<file path="src/rtl/if_fetch_pkg.sv">
// Fetch controller state encoding, reset address default and PC helpers.
package if_fetch_pkg;

  localparam logic [31:0] IF_RESET_PC_DEFAULT = 32'h0000_0000;

  typedef enum logic [1:0] {
    IDLE = 2'd0,
    REQ  = 2'd1,
    WAIT = 2'd2,
    HOLD = 2'd3
  } fetch_state_e;

  // Instruction addresses are always word aligned; low bits of any target are dropped.
  function automatic logic [31:0] word_align(input logic [31:0] i_addr);
    return i_addr & ~32'h0000_0003;
  endfunction

endpackage

</file>
<file path="src/rtl/if_stage_pkg.sv">
// Shared fetch-to-decode packet type for the IF stage.
package if_stage_pkg;

  typedef struct packed {
    logic        valid;
    logic [31:0] inst;
    logic [31:0] pc;
    logic [31:0] pc4;
  } if_stage_out_t;

endpackage

</file>
<file path="src/rtl/if_pc_gen.sv">
// Combinational next-fetch-PC selection: redirect > prediction > sequential.
// Prediction is only honoured when IF_FETCH_PREDICT_EN is defined.
module if_pc_gen
  import if_fetch_pkg::*;
(
  input  logic        i_redirect,
  input  logic [31:0] i_redirect_pc,
  input  logic        i_predict_taken,
  input  logic [31:0] i_predict_pc,
  input  logic [31:0] i_inflight_pc,
  output logic [31:0] o_seq_pc,
  output logic [31:0] o_next_pc
);

  logic [31:0] w_pred_pc;

  assign o_seq_pc = i_inflight_pc + 32'd4;

`ifdef IF_FETCH_PREDICT_EN
  assign w_pred_pc = i_predict_taken ? word_align(i_predict_pc) : o_seq_pc;
`else
  logic w_unused_predict;
  assign w_unused_predict = ^{i_predict_taken, i_predict_pc};
  assign w_pred_pc        = o_seq_pc;
`endif

  assign o_next_pc = i_redirect ? word_align(i_redirect_pc) : w_pred_pc;

endmodule

</file>
<file path="src/rtl/if_fetch_ctrl.sv">
// Instruction fetch controller: one outstanding imem request, one-entry stall buffer,
// redirect kill handling. Optional branch prediction via IF_FETCH_PREDICT_EN.
module if_fetch_ctrl
  import if_fetch_pkg::*;
  import if_stage_pkg::*;
#(
  parameter logic [31:0] RESET_PC = IF_RESET_PC_DEFAULT
) (
  input  logic        clk,
  input  logic        arst_n,
  input  logic        stall,
  input  logic        redirect,
  input  logic [31:0] redirect_pc,
  input  logic        predict_taken,
  input  logic [31:0] predict_pc,
  output logic        imem_req,
  output logic [31:0] imem_addr,
  input  logic        imem_gnt,
  input  logic        imem_rvalid,
  input  logic [31:0] imem_rdata,
  output logic        inst_valid,
  output logic [31:0] inst,
  output logic [31:0] pc,
  output logic [31:0] pc4
);

  fetch_state_e  r_state;
  logic [31:0]   r_fetch_pc;
  logic [31:0]   r_inflight_pc;
  logic          r_kill;
  if_stage_out_t r_buf;
  if_stage_out_t r_out;

  logic [31:0]   w_seq_pc;
  logic [31:0]   w_next_pc;
  logic          w_accept;
  logic          w_kill_on_redirect;

  if_pc_gen u_pc_gen (
    .i_redirect      (redirect),
    .i_redirect_pc   (redirect_pc),
    .i_predict_taken (predict_taken),
    .i_predict_pc    (predict_pc),
    .i_inflight_pc   (r_inflight_pc),
    .o_seq_pc        (w_seq_pc),
    .o_next_pc       (w_next_pc)
  );

  assign w_accept = (r_state == WAIT) && imem_rvalid && !r_kill;

  // A redirect only has to poison a response that is still on its way back.
  assign w_kill_on_redirect = ((r_state == WAIT) && !imem_rvalid) ||
                              ((r_state == REQ)  && imem_gnt);

  always_ff @(posedge clk or negedge arst_n) begin
    if (!arst_n) begin
      r_state       <= IDLE;
      r_fetch_pc    <= RESET_PC;
      r_inflight_pc <= RESET_PC;
      r_kill        <= 1'b0;
      r_buf         <= '0;
      r_out         <= '0;
    end else if (redirect) begin
      r_fetch_pc  <= w_next_pc;
      r_out.valid <= 1'b0;
      r_buf.valid <= 1'b0;
      if (w_kill_on_redirect) begin
        r_kill  <= 1'b1;
        r_state <= WAIT;
      end else begin
        r_kill  <= 1'b0;
        r_state <= REQ;
      end
    end else begin
      case (r_state)
        IDLE: r_state <= REQ;
        REQ: begin
          if (imem_gnt) begin
            r_inflight_pc <= r_fetch_pc;
            r_state       <= WAIT;
          end
        end
        WAIT: begin
          if (imem_rvalid) begin
            if (r_kill) begin
              r_kill  <= 1'b0;
              r_state <= REQ;
            end else begin
              r_fetch_pc <= w_next_pc;
              if (stall) begin
                r_buf   <= '{valid: 1'b1, inst: imem_rdata,
                             pc: r_inflight_pc, pc4: w_seq_pc};
                r_state <= HOLD;
              end else begin
                r_state <= REQ;
              end
            end
          end
        end
        HOLD: begin
          if (!stall) begin
            r_buf.valid <= 1'b0;
            r_state     <= REQ;
          end
        end
        default: r_state <= IDLE;
      endcase

      // Decode-facing packet only moves when decode is not stalling.
      if (!stall) begin
        if (w_accept) begin
          r_out <= '{valid: 1'b1, inst: imem_rdata,
                     pc: r_inflight_pc, pc4: w_seq_pc};
        end else if ((r_state == HOLD) && r_buf.valid) begin
          r_out <= r_buf;
        end else begin
          r_out.valid <= 1'b0;
        end
      end
    end
  end

  assign imem_req   = (r_state == REQ);
  assign imem_addr  = r_fetch_pc;
  assign inst_valid = r_out.valid;
  assign inst       = r_out.inst;
  assign pc         = r_out.pc;
  assign pc4        = r_out.pc4;

endmodule

</file>
<file path="config.mk">
export PLATFORM = asap7
export DESIGN_NAME = if_fetch_ctrl
export DESIGN_NICKNAME = d
export VERILOG_FILES = /design/src/rtl/if_fetch_pkg.sv /design/src/rtl/if_stage_pkg.sv /design/src/rtl/if_pc_gen.sv /design/src/rtl/if_fetch_ctrl.sv
export SDC_FILE = /design/constraint.sdc
export NUM_CORES = 1
export LEC_CHECK = 0
export ABC_CLOCK_PERIOD_IN_PS = 920
export BUFFER_PORTS_ARGS = -buffer_cell BUFx4_ASAP7_75t_R
export CAP_MARGIN = 20
export CORE_MARGIN = 1
export CORE_UTILIZATION = 55
export CORNER = TC
export CTS_BUF_LIST = BUFx8_ASAP7_75t_R
export CTS_CLUSTER_SIZE = 40
export DETAILED_ROUTE_END_ITERATION = 8
export GPL_TIMING_DRIVEN = 0
export PLACE_DENSITY = 0.85
export RECOVER_POWER = 50
export SETUP_SLACK_MARGIN = 15.0
export SLEW_MARGIN = 25
export SYNTH_ARGS = -nofsm -noshare
export SYNTH_HDL_FRONTEND = slang
export SYNTH_HIERARCHICAL = 1
export SYNTH_MINIMUM_KEEP_SIZE = 0
export SYNTH_SLANG_ARGS = --single-unit
</file>
<file path="constraint.sdc">
# times in ps, capacitances in fF
create_clock -name clk -period 920 [get_ports clk]
set_clock_uncertainty 5 [all_clocks]
set_input_delay 46 -clock clk [delete_from_list [all_inputs] [get_ports clk]]
set_output_delay 46 -clock clk [all_outputs]
set_load 2 [all_outputs]
</file>
==> results of run 1 <==
==> state kept, by name (all words and copies together) (netlist names) <==
signal / flops
inst_valid: 1
pc: 32
r_buf: 97
imem_addr: 32
r_inflight_pc: 32
inst: 32
pc4: 32
r_kill: 1
r_state: 2
==> timing repair <==
item	4_1_cts	5_1_grt
gates resized for setup	0	0
hold endpoints to repair	115	0
hold buffers	35	0
==> Yosys cell counts (all sizes together) <==
cell / count / area, sq um
AND3: 15 / 1.33
AOI21: 134 / 15.6
OA211: 65 / 7.58
NOR2: 137 / 12.0
OR2: 19 / 1.66
NAND3: 1 / 0.160
DFFASRHQN: 261 / 98.9
AO32: 1 / 0.117
INV: 242 / 10.6
OAI22: 1 / 0.146
OR4: 65 / 6.63
AND2: 56 / 4.96
AO21: 131 / 11.5
AND5: 9 / 1.22
AND4: 59 / 6.12
TIEHI: 1 / 0.0437
OR3: 2 / 0.175
OA31: 1 / 0.219
OA21: 54 / 5.51
XOR2: 18 / 2.89
AO221: 10 / 1.46
AOI22: 1 / 0.146
OA22: 1 / 0.146
AO31: 1 / 0.233
NAND2: 47 / 4.17
BUF: 113 / 10.6
XNOR2: 10 / 1.60
==> cell type report <==
type	instances	area [sq um]	area share, %
flip-flops and latches	261	98.9	39.2
repair buffers	234	22.8	9.03
tie cells	261	11.4	4.53
inverters	242	10.6	4.22
plain buffers	113	10.5	4.16
multi-input cells	838	85.6	34.0
clock inverters	15	0.758	0.301
clock buffers	42	7.35	2.91
well taps	142	4.14	1.64
==> final timing paths <==
kind                             startpoint         end  cells past startpoint
hold reg to reg                    inst[26]    inst[26]                      1
hold / removal                imem_rdata[7]   r_buf[71]                      3
setup reg to reg           r_inflight_pc[2]     pc4[29]                     10
max in group clk           r_inflight_pc[2]     pc4[29]                     10
setup / recovery                     arst_n  inst_valid                      5
min in group asynchronous            arst_n     pc4[24]                      4
==> stage by stage <==
step	worst slack (ps)	hold WS, ps	cell area (sq um)
after floorplan	549	19.8	217
after global placement	518	52.8	241
after detailed placement	512	53.2	243
after CTS	513	4.19	253
after global routing	479	2.81	252
final	500	6.66	252
==> power breakdown <==
| part | internal, W | switching (W) | total [W] | leakage (nW) |
|---|---|---|---|---|
| logic | 0.000332 | 0.000340 | 0.000672 | 142 |
| registers | 0.000548 | 0.000124 | 0.000672 | 50.9 |
| clock network | 0.000157 | 0.000121 | 0.000279 | 10.6 |
| total | 0.00104 | 0.000585 | 0.00162 | 204 |
==> routing by layer <==
layer | global-route usage, % | vias to the layer above
M6 | 0 | 0
M2 | 30.0 | 8587
M4 | 3.12 | 199
M3 | 26.8 | 1316
M1 | - | 5612
M5 | 2.56 | 0
M7 | 0 | -
==> critical path, cell delays in order <==
cell	delay, ps
BUFx2	13
BUFx4	21
BUFx2	17
BUFx2	135
BUFx2	199
==> kinds of logic (layout without fill, tap and decap cells) <==
family                    Yosys count  in the layout  synth area share [%]
AOI/OAI and AO/OA                 400            400                  20.7
and+or+nand+nor                   410            410                  18.7
xor gates and xnor gates           28             28                  2.18
other                               1            261                0.0212
buffers and inverters             355            646                  10.3
DFF                               261            261                  48.1
==> metrics.txt, run 1 <==
critical-path maximum fanout=95; vias in the first global route=14200; GPL Wtd Cong=0.602; Leak=204 nW; Top-Level Pins=233; largest net degree at the start of global routing=96; total power=0.00162 W; Max Cap Viol=0; grt total ovfl=0; WP data required=1025 ps; total CTS buffers=34; first-pass GRT wire length=7540 microns; gr usage total=12.8%; diodes inserted=0; Port-buffer cells=196; initial drt markers=463; fin cells=2148; CP Capture Type=asynchronous set/reset pin; CTS H-Tree Depth=2; f_max=2.38 GHz; placed insts=2056; Cell variety after synth=38; outcome=complete, but fails checks; FP Rows=71; die height=21.3 microns; clock latency on the worst-skew pair=82 ps; CTS Root Cell=BUFx8; vias=15700; crit path kind=in -> async; TritonCTS Sinks=261; M2 WL=1610 microns; Peak VDD IR=1870 uV; Max Buffers Root-to-Sink=3; Mapped Avg Cell Area=0.142 sq um; Setup crit start kind=input pin; Fin. Hold Viols=0; final core utilization=68.2%; Post-CTS Setup Bufs=0; failing checks=max-slew violations; Core Box Area=370 sq um; post-synthesis cell count=1455; #FFs+latches synth=261; RSZ-0062 raised after global routing=false; Tcrit/Tclk final=45.6%; setup slack, reg-to-reg=506 ps; die area=456 sq um; Slew @ Worst Pin=461 ps; DRC violations left=0; wire length after detailed routing=4860 microns; pwr dens=6440 mW/mm^2; Top Metal Used=M5; clock transition at the registers of the reported paths=14 ps; Hold Path Class=in -> reg; hpwl dp=3620 microns; commonest non-fill, non-tap cells in the layout=261 x DFFASRHQNx1, 261 x TIEHIx1, 251 x INVx1; Synth Cell Area=206 sq um; Initial Util=55.7%; DR pass1 iterations=4; fill count=1860; CTS tree=built; layout cell share with drive strength beyond 1=31.5%; Arr. time, crit path=525 ps; sequential cell area fraction in the yosys report=48.1%; crit path time final=420 ps; Vias/cell=7.32; routed wire length per instance=2.26 microns; M4 wire length=626 microns; post-route ant nets=0; Slew Limit Fails=266; die width=21.3 microns; M3 Routed Length=2480 microns; Syn-to-layout area delta=22.5%; Setup-failing EPs final=0; Post-Route Setup TNS=0 ps; Max-slew headroom=-44.1%; synth warn=33; NumNets Final=2088
No activity file was read; power rests on OpenSTA's default activity.
==> run 2: changes to the inputs <==
--- a/config.mk
+++ b/config.mk
@@ -5,7 +5,8 @@
 export SDC_FILE = /design/constraint.sdc
 export NUM_CORES = 1
 export LEC_CHECK = 0
-export ABC_CLOCK_PERIOD_IN_PS = 920
+export ABC_AREA = 1
+export ABC_CLOCK_PERIOD_IN_PS = 400
 export BUFFER_PORTS_ARGS = -buffer_cell BUFx4_ASAP7_75t_R
 export CAP_MARGIN = 20
 export CORE_MARGIN = 1
@@ -15,7 +16,7 @@
 export CTS_CLUSTER_SIZE = 40
 export DETAILED_ROUTE_END_ITERATION = 8
 export GPL_TIMING_DRIVEN = 0
-export PLACE_DENSITY = 0.85
+export PLACE_DENSITY = 0.84
 export RECOVER_POWER = 50
 export SETUP_SLACK_MARGIN = 15.0
 export SLEW_MARGIN = 25
==> constraint.sdc (replaced) <==
# times in ps, capacitances in fF
create_clock -name clk -period 400 [get_ports clk]
set_clock_uncertainty 5 [all_clocks]
set_input_delay 20 -clock clk [delete_from_list [all_inputs] [get_ports clk]]
set_output_delay 20 -clock clk [all_outputs]
set_load 2 [all_outputs]
==> metrics.txt, run 2 <==
grt total ovfl=0; crit path time final=371 ps; outcome=complete, but fails checks; Initial Util=55.9%; hpwl dp=3760 microns; largest net degree at the start of global routing=86; crit path kind=reg -> reg; top cells by area, synth=DFFASRHQNx1 44%, NOR2x1 13%, NAND2x1 12%; Max Cap Viol=0; critical-path cell list=INVx1, NAND2x2, NOR2x2, NAND2x1, NOR2x2, INVx1, OAI21x1, NAND2x1, INVx1, INVx1, NOR2x1, OAI21x1, NAND2x1; ys flop type=DFFASRHQNx1; total power=0.00390 W; Top-Level Pins=233; min-delay src=redirect_pc[24]; pwr dens=14000 mW/mm^2; die width=22.2 microns; Async SR Flop Fraction=100%; Slew @ Worst Pin=459 ps; Levels on crit path=13; R2R cell count=13; combinational share of power=47.1%; CP max stage delay=69 ps; FP Rows=74; GPL Wtd Cong=0.623; die area=494 sq um; failing checks=max-slew violations; initial drt markers=280; NumNets Final=2509; switching power total=0.00158 W; CP Capture Type=flip-flop; post-synthesis cell count=1760; Syn-to-layout area delta=24.4%; Setup crit start kind=flip-flop; DR pass1 iterations=4; Clk pwr share=16.1%; Largest Register=r_buf; Fin. Hold Viols=0; sequential cell area fraction in the yosys report=44.0%; Cell variety after synth=26; DRC violations left=0; WP data required=470 ps; cell family with most CP delay=simple AND/OR/NAND/NOR gates; Leak=188 nW; Port-buffer cells=197; die height=22.2 microns; critical-path maximum fanout=6; largest area contributor in the netlist=DFFASRHQNx1; RSZ-0062 raised after global routing=false; clock latency on the worst-skew pair=82 ps; final core utilization=69.5%; #FFs+latches synth=261; cell internal pwr=0.00233 W; post_cts resized=0; commonest non-fill, non-tap cells in the layout=376 x INVx1, 346 x NOR2x1, 320 x NAND2x1; first-pass GRT wire length=7970 microns; Slew Limit Fails=169; Max Buffers Root-to-Sink=3; wire length after detailed routing=5100 microns; vias in the first global route=15500; sequential power share=36.8%; routed wire length per instance=1.98 microns; clock transition at the registers of the reported paths=14 ps; gr usage total=12.7%; Max-slew headroom=-43.4%; CTS tree=built; critical path's slowest cell=DFFASRHQNx1; max FFs per register=97; RR Startpoint=r_inflight_pc[2]; total CTS buffers=34; TritonCTS Sinks=261; Hold Path Class=in -> reg; Core Box Area=402 sq um; commonest non-fill, non-tap cell in the layout=INVx1; CTS Root Cell=BUFx8; setup slack, reg-to-reg=29 ps; Synth top area share=44.0%; count leader, synth=INVx1; Worst setup startpoint=r_inflight_pc[2]; post-route ant nets=0; Synth Cell Area=225 sq um; f_max=2.69 GHz; worst hold stages=6; most used cell along the critical path=INVx1; diodes inserted=0; Post-Route Setup TNS=0 ps; Peak VDD IR=5080 uV; vias=16500; synth warn=33; synth cell count leaders=366 x INVx1, 346 x NOR2x1, 320 x NAND2x1; Setup-failing EPs final=0; Arr. time, crit path=441 ps; Tcrit/Tclk final=92.9%; CTS H-Tree Depth=2; Vias/cell=6.42; Mapped Avg Cell Area=0.128 sq um; layout cell share with drive strength beyond 1=22.3%; crit path buf inv count=4; Switching Share=40.4%
==> run 2: cell types whose count changed after synthesis, moves of 13 or more <==
| cell | before | now |
|---|---|---|
| AND3x1 | 14 | 1 |
| AND4x1 | 52 | 0 |
| OR4x1 | 65 | 0 |
| OA21x2 | 54 | 2 |
| AO21x1 | 131 | 19 |
| NAND2x1 | 46 | 320 |
| AOI21x1 | 134 | 113 |
| NOR2x1 | 136 | 346 |
| OR2x2 | 19 | 3 |
| BUFx2 | 72 | 57 |
| INVx1 | 240 | 366 |
| OAI21x1 | 0 | 170 |
| AND2x2 | 55 | 22 |
| OA211x2 | 65 | 0 |
==> run 2: layout make-up <==
class                   count  area (sq um)
well taps                 148          4.32
clock inverters            12         0.612
multi-input cells        1040           102
tie cells                 261          11.4
fillers                  1987           123
inverters                 372          16.4
repair buffers            350          31.3
flip-flops and latches    261          98.9
clock buffers              41          7.17
plain buffers              86          7.09
==> run 2: final timing paths <==
path	to
setup / recovery	pc4[24]
hold / removal	imem_addr[24]
setup reg to reg	pc4[24]
hold reg to reg	r_buf[38]
max in group asynchronous	pc[17]
min in group asynchronous	inst[17]
==> run 2: repair_timing <==
action / in CTS / in global routing
endpoints found under the setup margin: 0 / 16
hold buffers: 147 / 1
setup buffers: 0 / 2
endpoints found under the hold margin: 360 / 1
==> run 2: cells by family after synthesis <==
group | count (synthesis) | share of synthesized area [%]
AND/OR/NAND/NOR | 713 | 28.4
XOR/XNOR | 23 | 1.65
other | 1 | 0.0195
flip-flops | 261 | 44.0
buffers and inverters | 458 | 10.4
AO/OA/AOI/OAI | 304 | 15.5
==> run 2: metal layers <==
metal	wire (microns)	vias up	global-route usage [%]
M2	1670	8988	28.7
M4	633	181	3.29
M3	2620	1154	27.3
M7	6	-	0.116
M6	0	4	0
M1	-	6182	-
M5	169	4	2.62
==> run 2: power by group through the flow <==
stage	logic, W	registers, W	clock network [W]
after floorplan	0.00136	0.00142	0
after global placement	0.00178	0.00144	0
after detailed placement	0.00180	0.00145	0
after CTS	0.00184	0.00143	0.000633
after global routing	0.00193	0.00146	0.000660
final	0.00184	0.00144	0.000629
==> run 2: tightest hold or removal path: stages <==
cell,delay (ps)
BUFx2,15
BUFx4,25
NOR2x1,12
AOI21x1,10
NAND2x1,13
OAI21x1,9
==> run 2: through the flow <==
step	instance area, sq um	hold slack [ps]	worst slack (ps)	instances
floorplan	236	-6.16	61.9	2020
global placement	261	49.0	27.2	2365
detailed placement	262	18.1	25.7	2368
CTS	281	0.106	22.6	2568
global route	280	1.54	16.0	2571
finish	280	4.76	28.5	2571
==> run 3: changes to the inputs <==
--- a/config.mk
+++ b/config.mk
@@ -12,7 +12,6 @@
 export CORE_MARGIN = 1
 export CORE_UTILIZATION = 55
 export CORNER = TC
-export CTS_BUF_LIST = BUFx8_ASAP7_75t_R
 export CTS_CLUSTER_SIZE = 40
 export DETAILED_ROUTE_END_ITERATION = 8
 export GPL_TIMING_DRIVEN = 0
==> metrics.txt, run 3 (synthesis results as in run 2) <==
Slew @ Worst Pin=440 ps; CP max stage delay=69 ps; max FFs per register=97; hpwl dp=3760 microns; CTS tree=built; post_cts resized=0; initial drt markers=235; Arr. time, crit path=447 ps; CTS Root Cell=BUFx4; wire length after detailed routing=5250 microns; diodes inserted=0; placed insts=2368; vias=17000; Vias/cell=6.41; Top-Level Pins=233; FP Rows=74; Port-buffer cells=197; Max-slew headroom=-37.5%; clock transition at the registers of the reported paths=15 ps; grt total ovfl=0; die area=494 sq um; worst hold stages=7; commonest non-fill, non-tap cell in the layout=INVx1; commonest non-fill, non-tap cells in the layout=367 x INVx1, 346 x NOR2x1, 320 x NAND2x1; die height=22.2 microns; reg2reg end=pc4[21]; critical path's slowest cell=DFFASRHQNx1; WP data required=471 ps; CP Capture Type=flip-flop; vias in the first global route=16000; Largest Register=r_buf; die width=22.2 microns; gr usage total=13.1%; pwr dens=14000 mW/mm^2; setup slack, reg-to-reg=24 ps; Max Buffers Root-to-Sink=3; post-route ant nets=0; TritonCTS Sinks=261; total CTS buffers=34; clock latency on the worst-skew pair=97 ps; outcome=complete, but fails checks; NumNets Final=2586; WHS Endpoint=inst[8]; Post-Route Setup TNS=0 ps; Leak=194 nW; final core utilization=71.0%; Syn-to-layout area delta=27.1%; Setup-failing EPs final=0; Core Box Area=402 sq um; failing checks=max-slew violations; largest net degree at the start of global routing=86; Fin. Hold Viols=0; min-delay src=imem_rdata[8]; Slew Limit Fails=169; f_max=2.66 GHz; Initial Util=55.9%; DRC violations left=0; Setup crit start kind=flip-flop; Tcrit/Tclk final=94.0%; routed wire length per instance=1.98 microns; Peak VDD IR=4830 uV; critical-path maximum fanout=5; fin cells=2648; R2R cell count=12; crit path time final=376 ps; Max Cap Viol=0; DR pass1 iterations=4; RSZ-0062 raised after global routing=false; first-pass GRT wire length=8200 microns; CTS H-Tree Depth=2; critical-path cell list=INVx1, NAND2x2, NOR2x1, NAND2x1, NOR2x1, NAND2x1, XOR2x2, INVx1, INVx1, NOR2x1, OAI21x1, NAND2x1; layout cell share with drive strength beyond 1=25.1%; crit path kind=reg -> reg; GPL Wtd Cong=0.623; RR Startpoint=r_inflight_pc[2]; Hold Path Class=in -> reg
run 3: per-stage QoR:
| stage | setup WS (ps) | instance area [sq um] | total power (W) | hold WS, ps |
|---|---|---|---|---|
| floorplan | 61.9 | 236 | 0.00278 | -6.16 |
| global placement | 27.2 | 261 | 0.00322 | 49.0 |
| detailed placement | 25.7 | 262 | 0.00325 | 18.1 |
| CTS | 22.0 | 286 | 0.00398 | 0.163 |
| global route | 15.4 | 286 | 0.00413 | 0.0699 |
| finish | 24.1 | 286 | 0.00399 | 4.61 |
run 3: worst max-delay path by stage:
stage | from | to | slack (ps)
final | r_inflight_pc[2] | pc4[21] | 24
after global routing | r_inflight_pc[6] | pc4[28] | 15
after CTS | r_state[1] | inst[22] | 22
after detailed placement | r_state[1] | inst[22] | 26
after global placement | r_state[1] | pc[24] | 27
after floorplan | r_inflight_pc[2] | pc4[28] | 62
run 3: per-layer routing:
metal  up-vias  routed length, microns  GRT usage, %
M1        6337                       -             -
M2        9189                    1690          29.2
M3        1230                    2710          28.3
M4         202                     647          3.10
M5           2                     200          3.14
M6           2                       0             0
M7           -                       0             0
run 3: worst max-delay path, delay by kind of cell (launching register included):
kind                      cells  cell delay (ps)
buffers and inverters         3               62
AOI/OAI and AO/OA             1               14
xor gates and xnor gates      1               33
DFF                           1               69
and+or+nand+nor               7              168
run 3: final cells by class:
| cell class | instances | area, sq um |
|---|---|---|
| Tie cell | 261 | 11.4 |
| Multi-Input combinational cell | 1040 | 102 |
| Fill cell | 1905 | 117 |
| Timing Repair Buffer | 427 | 37.3 |
| Inverter | 372 | 16.4 |
| Clock inverter | 1 | 0.102 |
| Clock buffer | 52 | 7.87 |
| Buffer | 86 | 7.09 |
| Tap cell | 148 | 4.32 |
| Sequential cell | 261 | 98.9 |
run 3: where the power goes:
group	switching [W]	internal (W)	leakage [nW]
registers	0.000238	0.00120	42.5
clock network	0.000274	0.000369	10.5
logic	0.00109	0.000820	141
total	0.00160	0.00239	194
run 3: what timing repair did:
| action | in CTS | in global routing |
|---|---|---|
| hold buffers | 221 | 3 |
| hold endpoints to repair | 360 | 3 |
| setup buffers | 0 | 2 |
| endpoints found under the setup margin | 0 | 26 |
